### config.mk
export PLATFORM = asap7
export DESIGN_NAME = pic_ack_arbiter
export DESIGN_NICKNAME = d
export VERILOG_FILES = /design/src/rtl/pic_ack_arbiter.sv
export SDC_FILE = /design/constraint.sdc
export NUM_CORES = 1
export LEC_CHECK = 0
export BUFFER_PORTS_ARGS = -buffer_cell BUFx2_ASAP7_75t_R
export CORE_ASPECT_RATIO = 1.4
export CORE_MARGIN = 1.2
export CORE_UTILIZATION = 50
export CORNER = BC
export DETAILED_ROUTE_END_ITERATION = 6
export GPL_TIMING_DRIVEN = 1
export PLACE_DENSITY = 0.87
export SYNTH_ARGS = -nofsm -noshare
export SYNTH_HDL_FRONTEND = slang
export SYNTH_SLANG_ARGS = --single-unit
### constraint.sdc
# times in ps, capacitances in fF
create_clock -name clk -period 220 [get_ports clk]
set_input_delay 22 -clock clk [delete_from_list [all_inputs] [get_ports clk]]
set_output_delay 22 -clock clk [all_outputs]
set_load 2 [all_outputs]
### src/rtl/pic_ack_arbiter.sv
// Interrupt request latch, fully nested priority resolver and two-pulse INTA sequencer.
// Optional PIC_AUTO_ROTATE_EN: each EOI makes the level it cleared the new lowest priority.
module pic_ack_arbiter #(
    parameter logic [2:0] SPURIOUS_LVL = 3'd7
) (
    input  logic       clk,
    input  logic       rst_n,
    input  logic [7:0] ir,
    input  logic [7:0] imr,
    input  logic [4:0] vec_base,
    input  logic       inta_n,
    input  logic       eoi,
    output logic       int_o,
    output logic [7:0] vector,
    output logic       vector_valid,
    output logic [7:0] irr,
    output logic [7:0] isr
);

    typedef enum logic [1:0] {
        IDLE = 2'd0,
        ACK1 = 2'd1,
        ACK2 = 2'd2
    } state_e;

    state_e      state_q, state_d;
    logic [7:0]  ir_prev_q;
    logic        inta_prev_q;
    logic [7:0]  irr_q, irr_d;
    logic [7:0]  isr_q, isr_d;
    logic [2:0]  sel_q, sel_d;
    logic        spur_q, spur_d;
    logic        int_q, int_d;
    logic [7:0]  vec_q, vec_d;
    logic        vv_q, vv_d;
    logic [2:0]  lp_s;

    logic [7:0]  elig_s;
    logic [3:0]  elig_pick_s;
    logic [3:0]  isr_pick_s;
    logic        win_s;
    logic        inta_fall_s;
    logic        ack1_go_s;
    logic        ack2_go_s;
    logic        ack2_done_s;

    // {hit, level} of the highest-priority set bit; level lp_v+1 is highest, lp_v lowest.
    function automatic logic [3:0] prio_pick(input logic [7:0] bits, input logic [2:0] lp_v);
        logic [3:0] res;
        logic [2:0] lvl;
        res = 4'd0;
        for (int k = 0; k < 8; k++) begin
            lvl = lp_v - 3'(k);
            if (bits[lvl]) begin
                res = {1'b1, lvl};
            end else begin
                res = res;
            end
        end
        return res;
    endfunction

    // 0 = highest priority, 7 = lowest.
    function automatic logic [2:0] prio_rank(input logic [2:0] lvl, input logic [2:0] lp_v);
        return lvl - lp_v - 3'd1;
    endfunction

`ifdef PIC_AUTO_ROTATE_EN
    logic [2:0] lp_q, lp_d;
    assign lp_s = lp_q;
`else
    assign lp_s = 3'd7;
`endif

    assign elig_s      = irr_q & ~imr;
    assign elig_pick_s = prio_pick(elig_s, lp_s);
    assign isr_pick_s  = prio_pick(isr_q, lp_s);
    assign win_s       = elig_pick_s[3] &&
                         (!isr_pick_s[3] ||
                          (prio_rank(elig_pick_s[2:0], lp_s) < prio_rank(isr_pick_s[2:0], lp_s)));

    assign inta_fall_s = ~inta_n & inta_prev_q;
    assign ack1_go_s   = (state_q == IDLE) && inta_fall_s;
    assign ack2_go_s   = (state_q == ACK1) && inta_fall_s;
    assign ack2_done_s = (state_q == ACK2) && inta_n;

    // FSM state register.
    always_ff @(posedge clk or negedge rst_n) begin
        if (!rst_n) begin
            state_q <= IDLE;
        end else begin
            state_q <= state_d;
        end
    end

    // FSM next-state logic; stray INTA edges in ACK2 fall through to the hold.
    always_comb begin
        state_d = state_q;
        case (state_q)
            IDLE:    state_d = ack1_go_s   ? ACK1 : IDLE;
            ACK1:    state_d = ack2_go_s   ? ACK2 : ACK1;
            ACK2:    state_d = ack2_done_s ? IDLE : ACK2;
            default: state_d = IDLE;
        endcase
    end

    // Output and register-file next values.
    always_comb begin
        irr_d  = irr_q;
        isr_d  = isr_q;
        sel_d  = sel_q;
        spur_d = spur_q;
        vec_d  = vec_q;
        vv_d   = vv_q;
`ifdef PIC_AUTO_ROTATE_EN
        lp_d   = lp_q;
`endif

        // EOI acts on the pre-existing ISR before any same-edge acknowledge sets a bit.
        if (eoi && isr_pick_s[3]) begin
            isr_d[isr_pick_s[2:0]] = 1'b0;
`ifdef PIC_AUTO_ROTATE_EN
            lp_d = isr_pick_s[2:0];
`endif
        end else begin
            isr_d = isr_q;
        end

        if (ack1_go_s) begin
            if (win_s) begin
                sel_d                   = elig_pick_s[2:0];
                spur_d                  = 1'b0;
                isr_d[elig_pick_s[2:0]] = 1'b1;
                irr_d[elig_pick_s[2:0]] = 1'b0;
            end else begin
                sel_d  = SPURIOUS_LVL;
                spur_d = 1'b1;
            end
        end else begin
            sel_d  = sel_q;
            spur_d = spur_q;
        end

        // A new rising edge beats a same-cycle acknowledge clear.
        irr_d = irr_d | (ir & ~ir_prev_q);

        int_d = (state_q == IDLE) && !inta_fall_s && win_s;

        if (ack2_go_s) begin
            vec_d = {vec_base, (spur_q ? SPURIOUS_LVL : sel_q)};
            vv_d  = 1'b1;
        end else if (ack2_done_s) begin
            vv_d  = 1'b0;
        end else begin
            vv_d  = vv_q;
        end
    end

    // Datapath and registered outputs.
    always_ff @(posedge clk or negedge rst_n) begin
        if (!rst_n) begin
            ir_prev_q   <= 8'h00;
            inta_prev_q <= 1'b1;
            irr_q       <= 8'h00;
            isr_q       <= 8'h00;
            sel_q       <= 3'd0;
            spur_q      <= 1'b0;
            int_q       <= 1'b0;
            vec_q       <= 8'h00;
            vv_q        <= 1'b0;
`ifdef PIC_AUTO_ROTATE_EN
            lp_q        <= 3'd7;
`endif
        end else begin
            ir_prev_q   <= ir;
            inta_prev_q <= inta_n;
            irr_q       <= irr_d;
            isr_q       <= isr_d;
            sel_q       <= sel_d;
            spur_q      <= spur_d;
            int_q       <= int_d;
            vec_q       <= vec_d;
            vv_q        <= vv_d;
`ifdef PIC_AUTO_ROTATE_EN
            lp_q        <= lp_d;
`endif
        end
    end

    assign int_o        = int_q;
    assign vector       = vec_q;
    assign vector_valid = vv_q;
    assign irr          = irr_q;
    assign isr          = isr_q;

endmodule

# Word-level counts from Yosys, hierarchy flattened

Cells that the tools add are included.

Add/subtract/negate cells: 4
Order comparisons: 5
Equal/unequal tests: 2
Mux-type cells: 34
Bitwise gates (word level): 12
Reduce and logical (&&, ||, !) cells: 14

Operator list:

| cell                  | number |
|---|---|
| $mux W4               | 16 |
| $mux W8               | 5 |
| $and A8 B8 Y8         | 4 |
| $not A8 Y8            | 4 |
| $or A8 B8 Y8          | 2 |
| $logic_and A1 B1 Y1   | 9 |
| $lt A3 B4 Y1 const B  | 2 |
| $demux W1 S3          | 2 |
| $ge A3 B1 Y1 const B  | 2 |
| $mux W1               | 6 |
| $mux W3               | 2 |
| $pmux W2 S3           | 1 |
| $sub A3 B1 Y3 const B | 2 |
| $sub A3 B3 Y3 const B | 2 |
| $mux W2               | 2 |
| $lt A3 B3 Y1          | 1 |
| $eq A2 B1 Y1 const B  | 1 |
| $eq A2 B2 Y1 const B  | 1 |
| $logic_not A1 Y1      | 2 |
| $logic_not A2 Y1      | 1 |
| $reduce_bool A2 Y1    | 1 |
| $and A1 B1 Y1         | 1 |
| $logic_or A1 B1 Y1    | 1 |
| $not A1 Y1            | 1 |

Register bits after elaboration: 41
Input port bits: 25
Logic and storage cells: 81

# Logic depth before layout (Yosys ltp)

Gate-level depths: netlist of run 1.

Depth after elaboration: 19
Mapped depth: 8
Gate-level depth less buffers: 6

# Worst setup path before layout of run 1

Ideal clock, no wire load.

Kind: reg2reg
Start point: reg irr_q[3], in the netlist irr[3]
End point: reg isr_q[4], in the netlist isr[4]
Setup time: 14.6 ps
Data arrival time: 217.8 ps
Slack: -12.4 ps
Stages on the path, launching flop included: 8
Path buffers: 1
Clock period less this slack: 232.4 ps
Cells stage by stage: DFFASRHQNx1 > OA22x2 > OA211x2 > AO211x2 > OR5x1 > NAND2x2 > BUFx6f > AO21x2

Cells in the longest elaborated chain, start to end: 12
Elaborated cells between the ends (all ways): 18
Those cells by class: 2 x add/sub; 3 x order compare; 8 x mux; 2 x bitwise; 3 x reduce/logical

RTL lines:

| item                                                        | line    | text |
|---|---|---|
| start, declared                                             | 29      | `logic [7:0] irr_q, irr_d;` |
| start signal, assigned                                      | 177     | `irr_q <= irr_d;` |
| $and A8 B8 Y8 *                                             | 75      | `assign elig_s = irr_q & ~imr;` |
| $mux W4 * (4 in a row)                                      | 54      | `if (bits[lvl]) begin` |
| $sub A3 B3 Y3, or another cell as far along                 | 65      | `return lvl - lp_v - 3'd1;` |
| $sub A3 B1 Y3 / $logic_and A1 B1 Y1 (equally long branches) | 65, 133 |  |
| $lt A3 B3 Y1 / $mux W1 (equally long branches)              | 80, 133 |  |
| $logic_or A1 B1 Y1 / $demux W1 S3 (equally long branches)   | 79, 133 |  |
| $logic_and A1 B1 Y1 / $or A8 B8 Y8 (equally long branches)  | -       |  |
| $mux W8 *                                                   | 130     | `if (win_s) begin` |
| $mux W8 *                                                   | 129     | `if (ack1_go_s) begin` |
| net isr_d[4]                                                | 30      | `logic [7:0] isr_q, isr_d;` |
| end signal, assigned                                        | 178     | `isr_q <= isr_d;` |
| end, declared                                               | 30      |  |

The timed path passes the listed nets; every way through them passes the cells marked *.
A chain may end at the register's enable or synchronous reset.

# Worst setup path after layout of run 1

Start point: reg irr_q[2], in the netlist irr[2]
End point: reg isr_q[0], in the netlist isr[0]

Cells in the longest elaborated chain, start to end: 11
Elaborated cells between the ends (all ways): 17
Those cells by class: 2 x add/sub; 3 x order compare; 7 x mux; 2 x bitwise; 3 x reduce/logical

RTL lines:

| item                                                        | line |
|---|---|
| $and A8 B8 Y8 *                                             | 75 |
| $mux W4 * (3 in a row)                                      | 54 |
| $sub A3 B3 Y3, or another cell as far along                 | 65 |
| $sub A3 B1 Y3 / $logic_and A1 B1 Y1 (equally long branches) | 65, 133 |
| $lt A3 B3 Y1 / $mux W1 (equally long branches)              | 80, 133 |
| $logic_or A1 B1 Y1 / $demux W1 S3 (equally long branches)   | 79, 133 |
| $logic_and A1 B1 Y1 / $or A8 B8 Y8 (equally long branches)  | - |
| $mux W8 *                                                   | 130 |
| $mux W8 *                                                   | 129 |
| net isr_d[0]                                                | 30 |

Marks and branches as above.

==> results_dict.tcl, run 1 <==
set metrics [dict create \
    status "finished, violations left" \
    violations "hold timing, setup timing" \
    area_growth_pct 38.42 \
    initial_core_util_pct 52.03 \
    cts_buffers 5 \
    hold_viol_final 3 \
    top_layer_used "M5" \
    hpwl_um 525.6 \
    synth_area_leaders "DFFASRHQNx1 49%, AO21x1 4.4%, INVx1 4.4%, NAND2x1 4.4%, AOI22x1 4.1%" \
    gp_congestion 0.5410 \
    max_cap_viol_count 0 \
    tightest_slew_ps 94.34 \
    ant_nets 0 \
    ios 51 \
    leakage_nw 24.48 \
    drv_slew 0 \
    start_kind "flop" \
    drt_pre_antenna_iters 2 \
    n_antenna_cell 0 \
    core_area_um2 60.97 \
    cp_max_fo 8 \
    yosysUniqueCellTypes 35 \
    synthArstFlopShare_pct 100.0 \
    synth_most_common_cell "DFFASRHQNx1" \
    finalCriticalPeriod_ps 224.0 \
    tns_ps -19.38 \
    postSynthAreaPerCell_um2 0.1504 \
    setup_viol 9 \
    ys_warn_count 1 \
    cpMaxStageDelayCell "DFFASRHQNx1" \
    finClkSkew_ps 4.634 \
    ir_worst_vdd_v 0.005638 \
    synth_top_area_cell "DFFASRHQNx1" \
    post-place-cells 386 \
    power_density_mw_per_mm2 24650 \
    hold_path.class "in2async" \
    dp_slack_ps -1.813 \
    grt_max_degree 29 \
    grt_overflow 0 \
    tritoncts "built" \
    post-route-drc-count 0 \
    placed_area_um2 40.61 \
    synth_ff_type "DFFASRHQNx1" \
    crit_chain "OA22x2, OA211x2, AO211x2, OR5x1, NAND2x2, AO32x1" \
    syn-cell-area_um2 31.73 \
    num_rows 34 \
    grt_use_total_pct 7.959 \
    nNetsFinal 381 \
    vias 2546 \
    fin_area_um2 43.92 \
    die_w_um 9.132 \
    clock_latency_ps 41 \
    yosys-top-cells-count "41 x DFFASRHQNx1, 32 x INVx1, 16 x AO21x1, 16 x NAND2x1, 12 x AND2x2" \
    m4_length_um 65 \
    wl_m3_um 374 \
    whs_ps -0.9662 \
    worstPathArrival_ps 252 \
    routed_wl_um 685 \
    yosysSeqAreaShare_pct 48.99 \
    dieArea_um2 108.0 \
    first_global_vias 2578 \
    drtIter0Drc 62 \
    max_stage_delay_ps 52 \
    ys_ff_latch 41 \
    routed_via_density 5.991 \
    wl_m2_um 208 \
    grt_first_pass_wirelength_um 1136 \
    slew_headroom_pct 70.52 \
    required_ps 248 \
    worst_slack_ps -4.048 \
    clock_path_buffers 2 \
    wire_per_inst_um 1.612 \
    period_share_pct 101.8 \
    fin_cells 425 \
    cts_sinks 41 \
    fp.dieH_um 11.83 \
    crit_type "reg2reg" \
    max_freq_mhz 4463 \
    portBuffers 50 \
    htree_levels 2 \
    netlist.area_leader.share_pct 48.99 \
    synthCells 211 \
    power_mw 1.083 \
    ctsRootBufferMaster "BUFx2" \
    path_clk_slew_ps 30 \
    endpoint_kind "flop" \
    drive_above_1_share_pct 43.42 \
    rsz0062_at_grt "true" \
    utilization_pct 72.02 \
]
cell families after synthesis:
kind of cell / count (synthesis) / share of synthesized area, %
XOR/XNOR: 1 / 0.5055
AND/OR/NAND/NOR: 70 / 20.40
buffers and inverters: 35 / 5.561
flip-flops: 41 / 48.99
AO/OA/AOI/OAI: 63 / 24.40
other: 1 / 0.1379
final cells by class:
type	count	area [µm²]
fillers	290	17.06
flip-flops and latches	41	15.54
multi-input cells	134	14.51
repair buffers	101	7.990
well taps	68	1.983
tie cells	41	1.793
inverters	32	1.400
clock buffers	6	0.5395
clock inverters	2	0.1604
worst paths after layout:
kind                            slack, ps            startpoint              endpoint  cells past startpoint
worst max-delay path                   -4      irr[2]$_DFF_PN0_      isr[0]$_DFF_PN0_                      6
worst min-delay path                   -1                 rst_n      isr[4]$_DFF_PN0_                      2
worst max register to register         -4      irr[2]$_DFF_PN0_      isr[0]$_DFF_PN0_                      6
worst min register to register         39  sel_q[1]$_DFFE_PN0P_  sel_q[1]$_DFFE_PN0P_                      1
max in group asynchronous             164                 rst_n      irr[2]$_DFF_PN0_                      3
min in group clk                        2                inta_n  state_q[1]$_DFF_PN0_                      3
worst max-delay path, delay by kind of cell, from the launching register on:
kind | cells | cell delay (ps)
and+or+nand+nor | 2 | 62
DFF | 1 | 52
AOI/OAI and AO/OA | 4 | 97
flip-flops by register name (all words and copies together), names as in the netlist:
| signal | cells |
|---|---|
| state_q | 2 |
| spur_q | 1 |
| ir_prev_q | 8 |
| vector | 8 |
| int_o | 1 |
| isr | 8 |
| sel_q | 3 |
| inta_prev_q | 1 |
| vector_valid | 1 |
| irr | 8 |
routing by layer:
metal	GRT usage (%)	up-vias
M1	-	978
M2	14.46	1347
M3	18.53	185
M4	2.353	36
M5	3.179	0
M6	0	0
M7	0	-
layout by cell type, fill, tap and decap left out, types with 2 or more instances in the layout:
| cell type | synthesis | routed |
|---|---|---|
| AO211x2 | 2 | 2 |
| OR2x2 | 5 | 5 |
| AND3x1 | 11 | 11 |
| NAND2x1 | 16 | 16 |
| AOI21x1 | 4 | 4 |
| DFFASRHQNx1 | 41 | 41 |
| BUFx2 | 1 | 75 |
| NOR2x1 | 9 | 8 |
| INVx1 | 32 | 32 |
| AND2x2 | 12 | 12 |
| OA21x2 | 8 | 8 |
| OAI22x1 | 4 | 4 |
| TIEHIx1 | 1 | 41 |
| AND4x2 | 1 | 2 |
| AO32x1 | 3 | 3 |
| AOI22x1 | 9 | 9 |
| BUFx6f | 2 | 3 |
| OR3x1 | 5 | 5 |
| OA211x2 | 4 | 4 |
| AND4x1 | 3 | 2 |
| AO21x2 | 2 | 2 |
| AO21x1 | 16 | 16 |
| AO22x1 | 2 | 2 |
| OA22x2 | 4 | 4 |
| BUFx3 | 0 | 28 |
| OR4x1 | 2 | 2 |
| AOI211x1 | 2 | 2 |
repair_timing:
action | in CTS | in global routing
hold buffers | 20 | 0
setup buffers | 5 | 6
setup endpoints to repair | 11 | 17
endpoints found under the hold margin | 47 | 0
cloned | 0 | 0
gates resized for setup | 3 | 2
pin swaps | 5 | 12
power by group:
part | leakage, nW | total [mW] | internal [mW] | switching (mW)
Combinational | 19.2 | 0.540 | 0.264 | 0.276
Clock | 0.484 | 0.153 | 0.0570 | 0.0958
Sequential | 4.83 | 0.390 | 0.344 | 0.0463
Total | 24.5 | 1.08 | 0.665 | 0.418
(Power assumes the default switching activity.)
==> run 2, diff against run 1 <==
CORE_UTILIZATION = 35   (was 50)
PLACE_DENSITY = 0.68   (was 0.87)
==> run 2 against run 1 <==
Hold slack improved by 2.1 ps. Sequential power barely moved. Cell count rose by 4.5%. Final area rose by 2.2%. Global-route usage fell by 1.8 points. Wire length rose by 0.44%. Die area rose by 32%. The flow now finishes without violations. Sequential cell count did not move. Sequential share of layout area fell by 0.75 points. Largest cell class unchanged.
==> results_dict.tcl, run 2 (synthesis gave the netlist of run 1 again) <==
set metrics [dict create \
    status "finished, final reports clean" \
    grt_use_total_pct 6.200 \
    first_global_vias 2537 \
    worstPathArrival_ps 246 \
    n_antenna_cell 0 \
    drv_slew 0 \
    die_w_um 10.45 \
    leakage_nw 24.64 \
    ir_worst_vdd_v 0.006840 \
    dp_slack_ps 0.9817 \
    max_cap_viol_count 0 \
    drtIter0Drc 45 \
    cts_sinks 41 \
    rsz0062_at_grt "true" \
    power_density_mw_per_mm2 24290 \
    hpwl_um 555.2 \
    htree_levels 2 \
    finalCriticalPeriod_ps 216.5 \
    num_rows 41 \
    initial_core_util_pct 35.86 \
    ant_nets 0 \
    endpoint_kind "flop" \
    reg2regPathDepth 6 \
    fin_cells 444 \
    wire_per_inst_um 1.550 \
    ff2ff_setup_slack_ps 4 \
    cp_max_fo 7 \
    drt_pre_antenna_iters 2 \
    r2r_start "irr[0]$_DFF_PN0_" \
    fp.dieH_um 13.66 \
    hold_path.class "in2reg" \
    routed_wl_um 688 \
    worst_slack_ps 3.525 \
    regToRegEndpoint "isr[5]$_DFF_PN0_" \
    cts_buffers 5 \
    vias 2546 \
    nFillCells 506 \
    final-seq-area_um2 15.54 \
    min_to "vector[4]$_DFFE_PN0P_" \
    hold_viol_final 0 \
    power_mw 1.090 \
    clock_path_buffers 2 \
    drive_above_1_share_pct 43.92 \
    dieArea_um2 142.7 \
    setup_viol 0 \
    area_growth_pct 41.41 \
    max_freq_mhz 4619 \
    final_common_cell "BUFx2" \
    slew_headroom_pct 65.43 \
    multiInputGateArea_um2 14.45 \
    post-place-cells 402 \
    path_clk_slew_ps 20 \
    tightest_slew_ps 110.6 \
    m4_length_um 52 \
    worstHoldStart "vec_base[1]" \
    portBuffers 50 \
    grt_first_pass_wirelength_um 1141 \
    core_area_um2 88.47 \
    post-route-drc-count 0 \
    tns_ps 0 \
    final_cell_mix "77 x BUFx2, 41 x DFFASRHQNx1, 41 x TIEHIx1, 32 x INVx1, 27 x BUFx3" \
    ctsRootBufferMaster "BUFx4" \
    hold_depth 3 \
    ios 51 \
    finClkSkew_ps 2.792 \
    required_ps 250 \
    tritoncts "built" \
    wl_m2_um 234 \
    grt_max_degree 32 \
    gp_congestion 0.5105 \
    crit_type "reg2reg" \
    period_share_pct 98.40 \
    routed_via_density 5.734 \
    nNetsFinal 386 \
    clock_latency_ps 43 \
    top_layer_used "M5" \
    grt_overflow 0 \
    wl_m3_um 378 \
    start_kind "flop" \
]
## run 2: per-layer routing
layer | track usage, % | vias to the layer above
M1 | - | 988
M3 | 14.35 | 125
M2 | 11.58 | 1406
M4 | 2.435 | 27
M7 | 0 | -
M6 | 0 | 0
M5 | 1.644 | 0
## run 2: critical path: stages (launching register included)
cell and delay [ps]:
DFFASRHQNx1 50, OA22x2 25, OA211x2 31, AO211x2 17, OR5x1 40, NAND2x2 18, AO32x1 21
## run 2: final cells by class
type / count / share of cell area (%)
Tie cell: 41 / 3.997
Timing Repair Buffer: 106 / 18.43
Clock buffer: 5 / 1.137
Inverter: 32 / 3.120
Multi-Input combinational cell: 134 / 32.21
Tap cell: 82 / 5.330
Sequential cell: 41 / 34.64
Clock inverter: 3 / 1.137
## run 2: worst max path at each step
stage                      from          endpoint  slack, ps  cells after the start
2_1_floorplan  irr[0]$_DFF_PN0_  isr[4]$_DFF_PN0_        -10                      7
3_3_place_gp   irr[7]$_DFF_PN0_  irr[5]$_DFF_PN0_          3                      7
3_5_place_dp   irr[7]$_DFF_PN0_  irr[5]$_DFF_PN0_          1                      7
4_1_cts        irr[0]$_DFF_PN0_  irr[4]$_DFF_PN0_        0.5                      7
5_1_grt        irr[0]$_DFF_PN0_  isr[5]$_DFF_PN0_         -2                      6
6_report       irr[0]$_DFF_PN0_  isr[5]$_DFF_PN0_          4                      6
## run 2: power breakdown
group,internal (mW),switching (mW)
Combinational,0.258,0.271
Clock,0.0658,0.108
Sequential,0.344,0.0432
## run 2: repair_timing
action                                 CTS  global route
pin swaps                                0             3
endpoints found under the hold margin   53             3
hold buffers                            24             3
setup buffers                            3             4
resized for setup                        0             3
setup endpoints to repair                4             9
## run 2: through the flow
stage | hold WS (ps) | area (µm²) | utilization [%]
3_5_place_dp | 24.17 | 41.19 | 46.56
4_1_cts | 0.1254 | 44.22 | 49.98
5_1_grt | 0.002102 | 44.86 | 50.71
2_1_floorplan | -3.792 | 33.53 | -
6_report | 1.163 | 44.86 | 50.71
3_3_place_gp | 23.99 | 41.19 | 46.56
==> run 3, diff against run 2 <==
PLACE_DENSITY = 0.66   (was 0.68)
clock period = 230 ps   (was 220 ps; I/O delays follow)
==> run 3 against run 2 <==
Clock skew decreased by 0.16 ps. Register-to-register slack improved by 2 ps. Worst setup slack improved by 2.1 ps. Cell count decreased by 5.4%. Fmax decreased by 3.5%. Wire length decreased by 1.9%. Highest routed layer unchanged.
==> results_dict.tcl, run 3 (synthesis gave the netlist of run 1 again) <==
set metrics [dict create \
    status "finished, final reports clean" \
    hpwl_um 541 \
    htree_levels 2 \
    power_density_mw_per_mm2 23760 \
    required_ps 266 \
    wire_per_inst_um 1.607 \
    drv_slew 0 \
    hold_path.class "in2async" \
    max_freq_mhz 4457 \
    grt_first_pass_wirelength_um 1086 \
    cp.buffers_inverters 1 \
    ios 51 \
    tns_ps 0 \
    setup_viol 0 \
    finClkSkew_ps 2.629 \
    max_cap_viol_count 0 \
    tightest_slew_ps 143.3 \
    ir_worst_vdd_v 0.004087 \
    final_cell_mix "68 x BUFx2, 41 x DFFASRHQNx1, 41 x TIEHIx1, 32 x INVx1" \
    dieArea_um2 142.7 \
    grt_overflow 0 \
    num_rows 41 \
    path_depth 7 \
    clock_path_buffers 2 \
    final-seq-area_um2 15.54 \
    portBuffers 50 \
    cts_sinks 41 \
    drtIter0Drc 51 \
    hold_viol_final 0 \
    max_stage_delay_ps 55 \
    start_kind "flop" \
    initial_core_util_pct 35.86 \
    grt_use_total_pct 5.961 \
    fin_area_um2 42.62 \
    grt_max_degree 42 \
    reg2regPathDepth 7 \
    worst_slack_ps 5.610 \
    area_growth_pct 34.33 \
    ant_nets 0 \
    drt_pre_antenna_iters 4 \
    path_clk_slew_ps 19 \
    cp_max_fo 7 \
    final_common_cell "BUFx2" \
    slew_headroom_pct 55.22 \
    fp.dieH_um 13.66 \
    first_global_vias 2310 \
    placed_area_um2 40.46 \
    path_delay_family "simple AND/OR/NAND/NOR gates" \
    period_share_pct 97.56 \
    n_antenna_cell 0 \
    die_w_um 10.45 \
    rsz0062_at_grt "false" \
    worstPathArrival_ps 261 \
    routed_wl_um 675 \
    crit_type "reg2reg" \
    nFillCells 490 \
    dp_slack_ps 9.467 \
    drive_above_1_share_pct 39.64 \
    cts_buffers 5 \
    crit_chain "OA22x2, AND4x1, AO211x2, OR5x1, NAND2x2, BUFx6f, AOI22x1" \
    post-route-drc-count 0 \
    clock_latency_ps 43 \
    nNetsFinal 362 \
    tritoncts "built" \
    cpMaxStageDelayCell "DFFASRHQNx1" \
    core_area_um2 88.47 \
    gp_congestion 0.5051 \
    finalCriticalPeriod_ps 224.4 \
    leakage_nw 22.78 \
    vias 2456 \
    routed_via_density 5.848 \
    endpoint_kind "flop" \
    multiInputGateArea_um2 14.43 \
    ctsRootBufferMaster "BUFx4" \
]
## run 3: changes by cell type in the layout (fill, tap and decap cells not counted)
cell,before,now
AND4x1,2,3
AND4x2,2,1
BUFx2,77,68
BUFx3,27,12
CKINVDCx5p33,1,0
INVx3,0,2
INVx4,1,0
## run 3: worst register-to-register path, delay by kind of cell, from the launching register on
family                 cells  stage delay [ps]
AOI/OAI and AO/OA          3               59
buffers and inverters      1               20
DFF                        1               55
and+or+nand+nor            3               85
## run 3: path summary, 6_finish.rpt
check | endpoint | slack (ps) | startpoint
worst max-delay path | sel_q[0]$_DFFE_PN0P_ | 6 | irr[7]$_DFF_PN0_
worst min-delay path | vector[7]$_DFFE_PN0P_ | 1 | rst_n
worst max register to register | sel_q[0]$_DFFE_PN0P_ | 6 | irr[7]$_DFF_PN0_
worst min register to register | sel_q[0]$_DFFE_PN0P_ | 38 | sel_q[0]$_DFFE_PN0P_
max in group asynchronous | inta_prev_q$_DFF_PN1_ | 178 | rst_n
min in group clk | state_q[1]$_DFF_PN0_ | 2 | inta_n
## run 3: repair_timing
item / CTS / global route
setup buffers: 0 / 1
hold buffers: 18 / 0
hold endpoints to repair: 19 / 0
gates resized for setup: 0 / 0
setup endpoints to repair: 0 / 2
## run 3: metal layers
layer	wire [µm]	global-route usage [%]
M7	0	0
M6	0	0
M5	22	1.820
M4	54	2.295
M3	366	13.28
M2	232	11.58
## run 3: layout make-up
cell class	instances	area share [%]
multi-input combinational	134	33.87
inverter	32	3.284
timing repair buffer	82	14.78
clock buffer	5	1.197
clock inverter	3	0.5816
sequential	41	36.47
tap	82	5.611
tie	41	4.208
## run 3: power breakdown
group          total, mW  switching (mW)  internal [mW]  leakage, nW
clock network      0.155          0.0944         0.0605        0.560
registers          0.372          0.0425          0.330         4.83
logic              0.485           0.255          0.231         17.4
## run 3: metrics by stage
step / std cells / utilization, % / hold slack [ps] / power (mW)
floorplan: 251 / - / -2.792 / 0.7268
global placement: 393 / 45.73 / 25.01 / 0.8560
detailed placement: 393 / 45.73 / 25.07 / 0.8582
CTS: 419 / 48.07 / 0.7439 / 1.018
global route: 420 / 48.17 / 0.4624 / 1.050
finish: 420 / 48.17 / 1.243 / 1.012
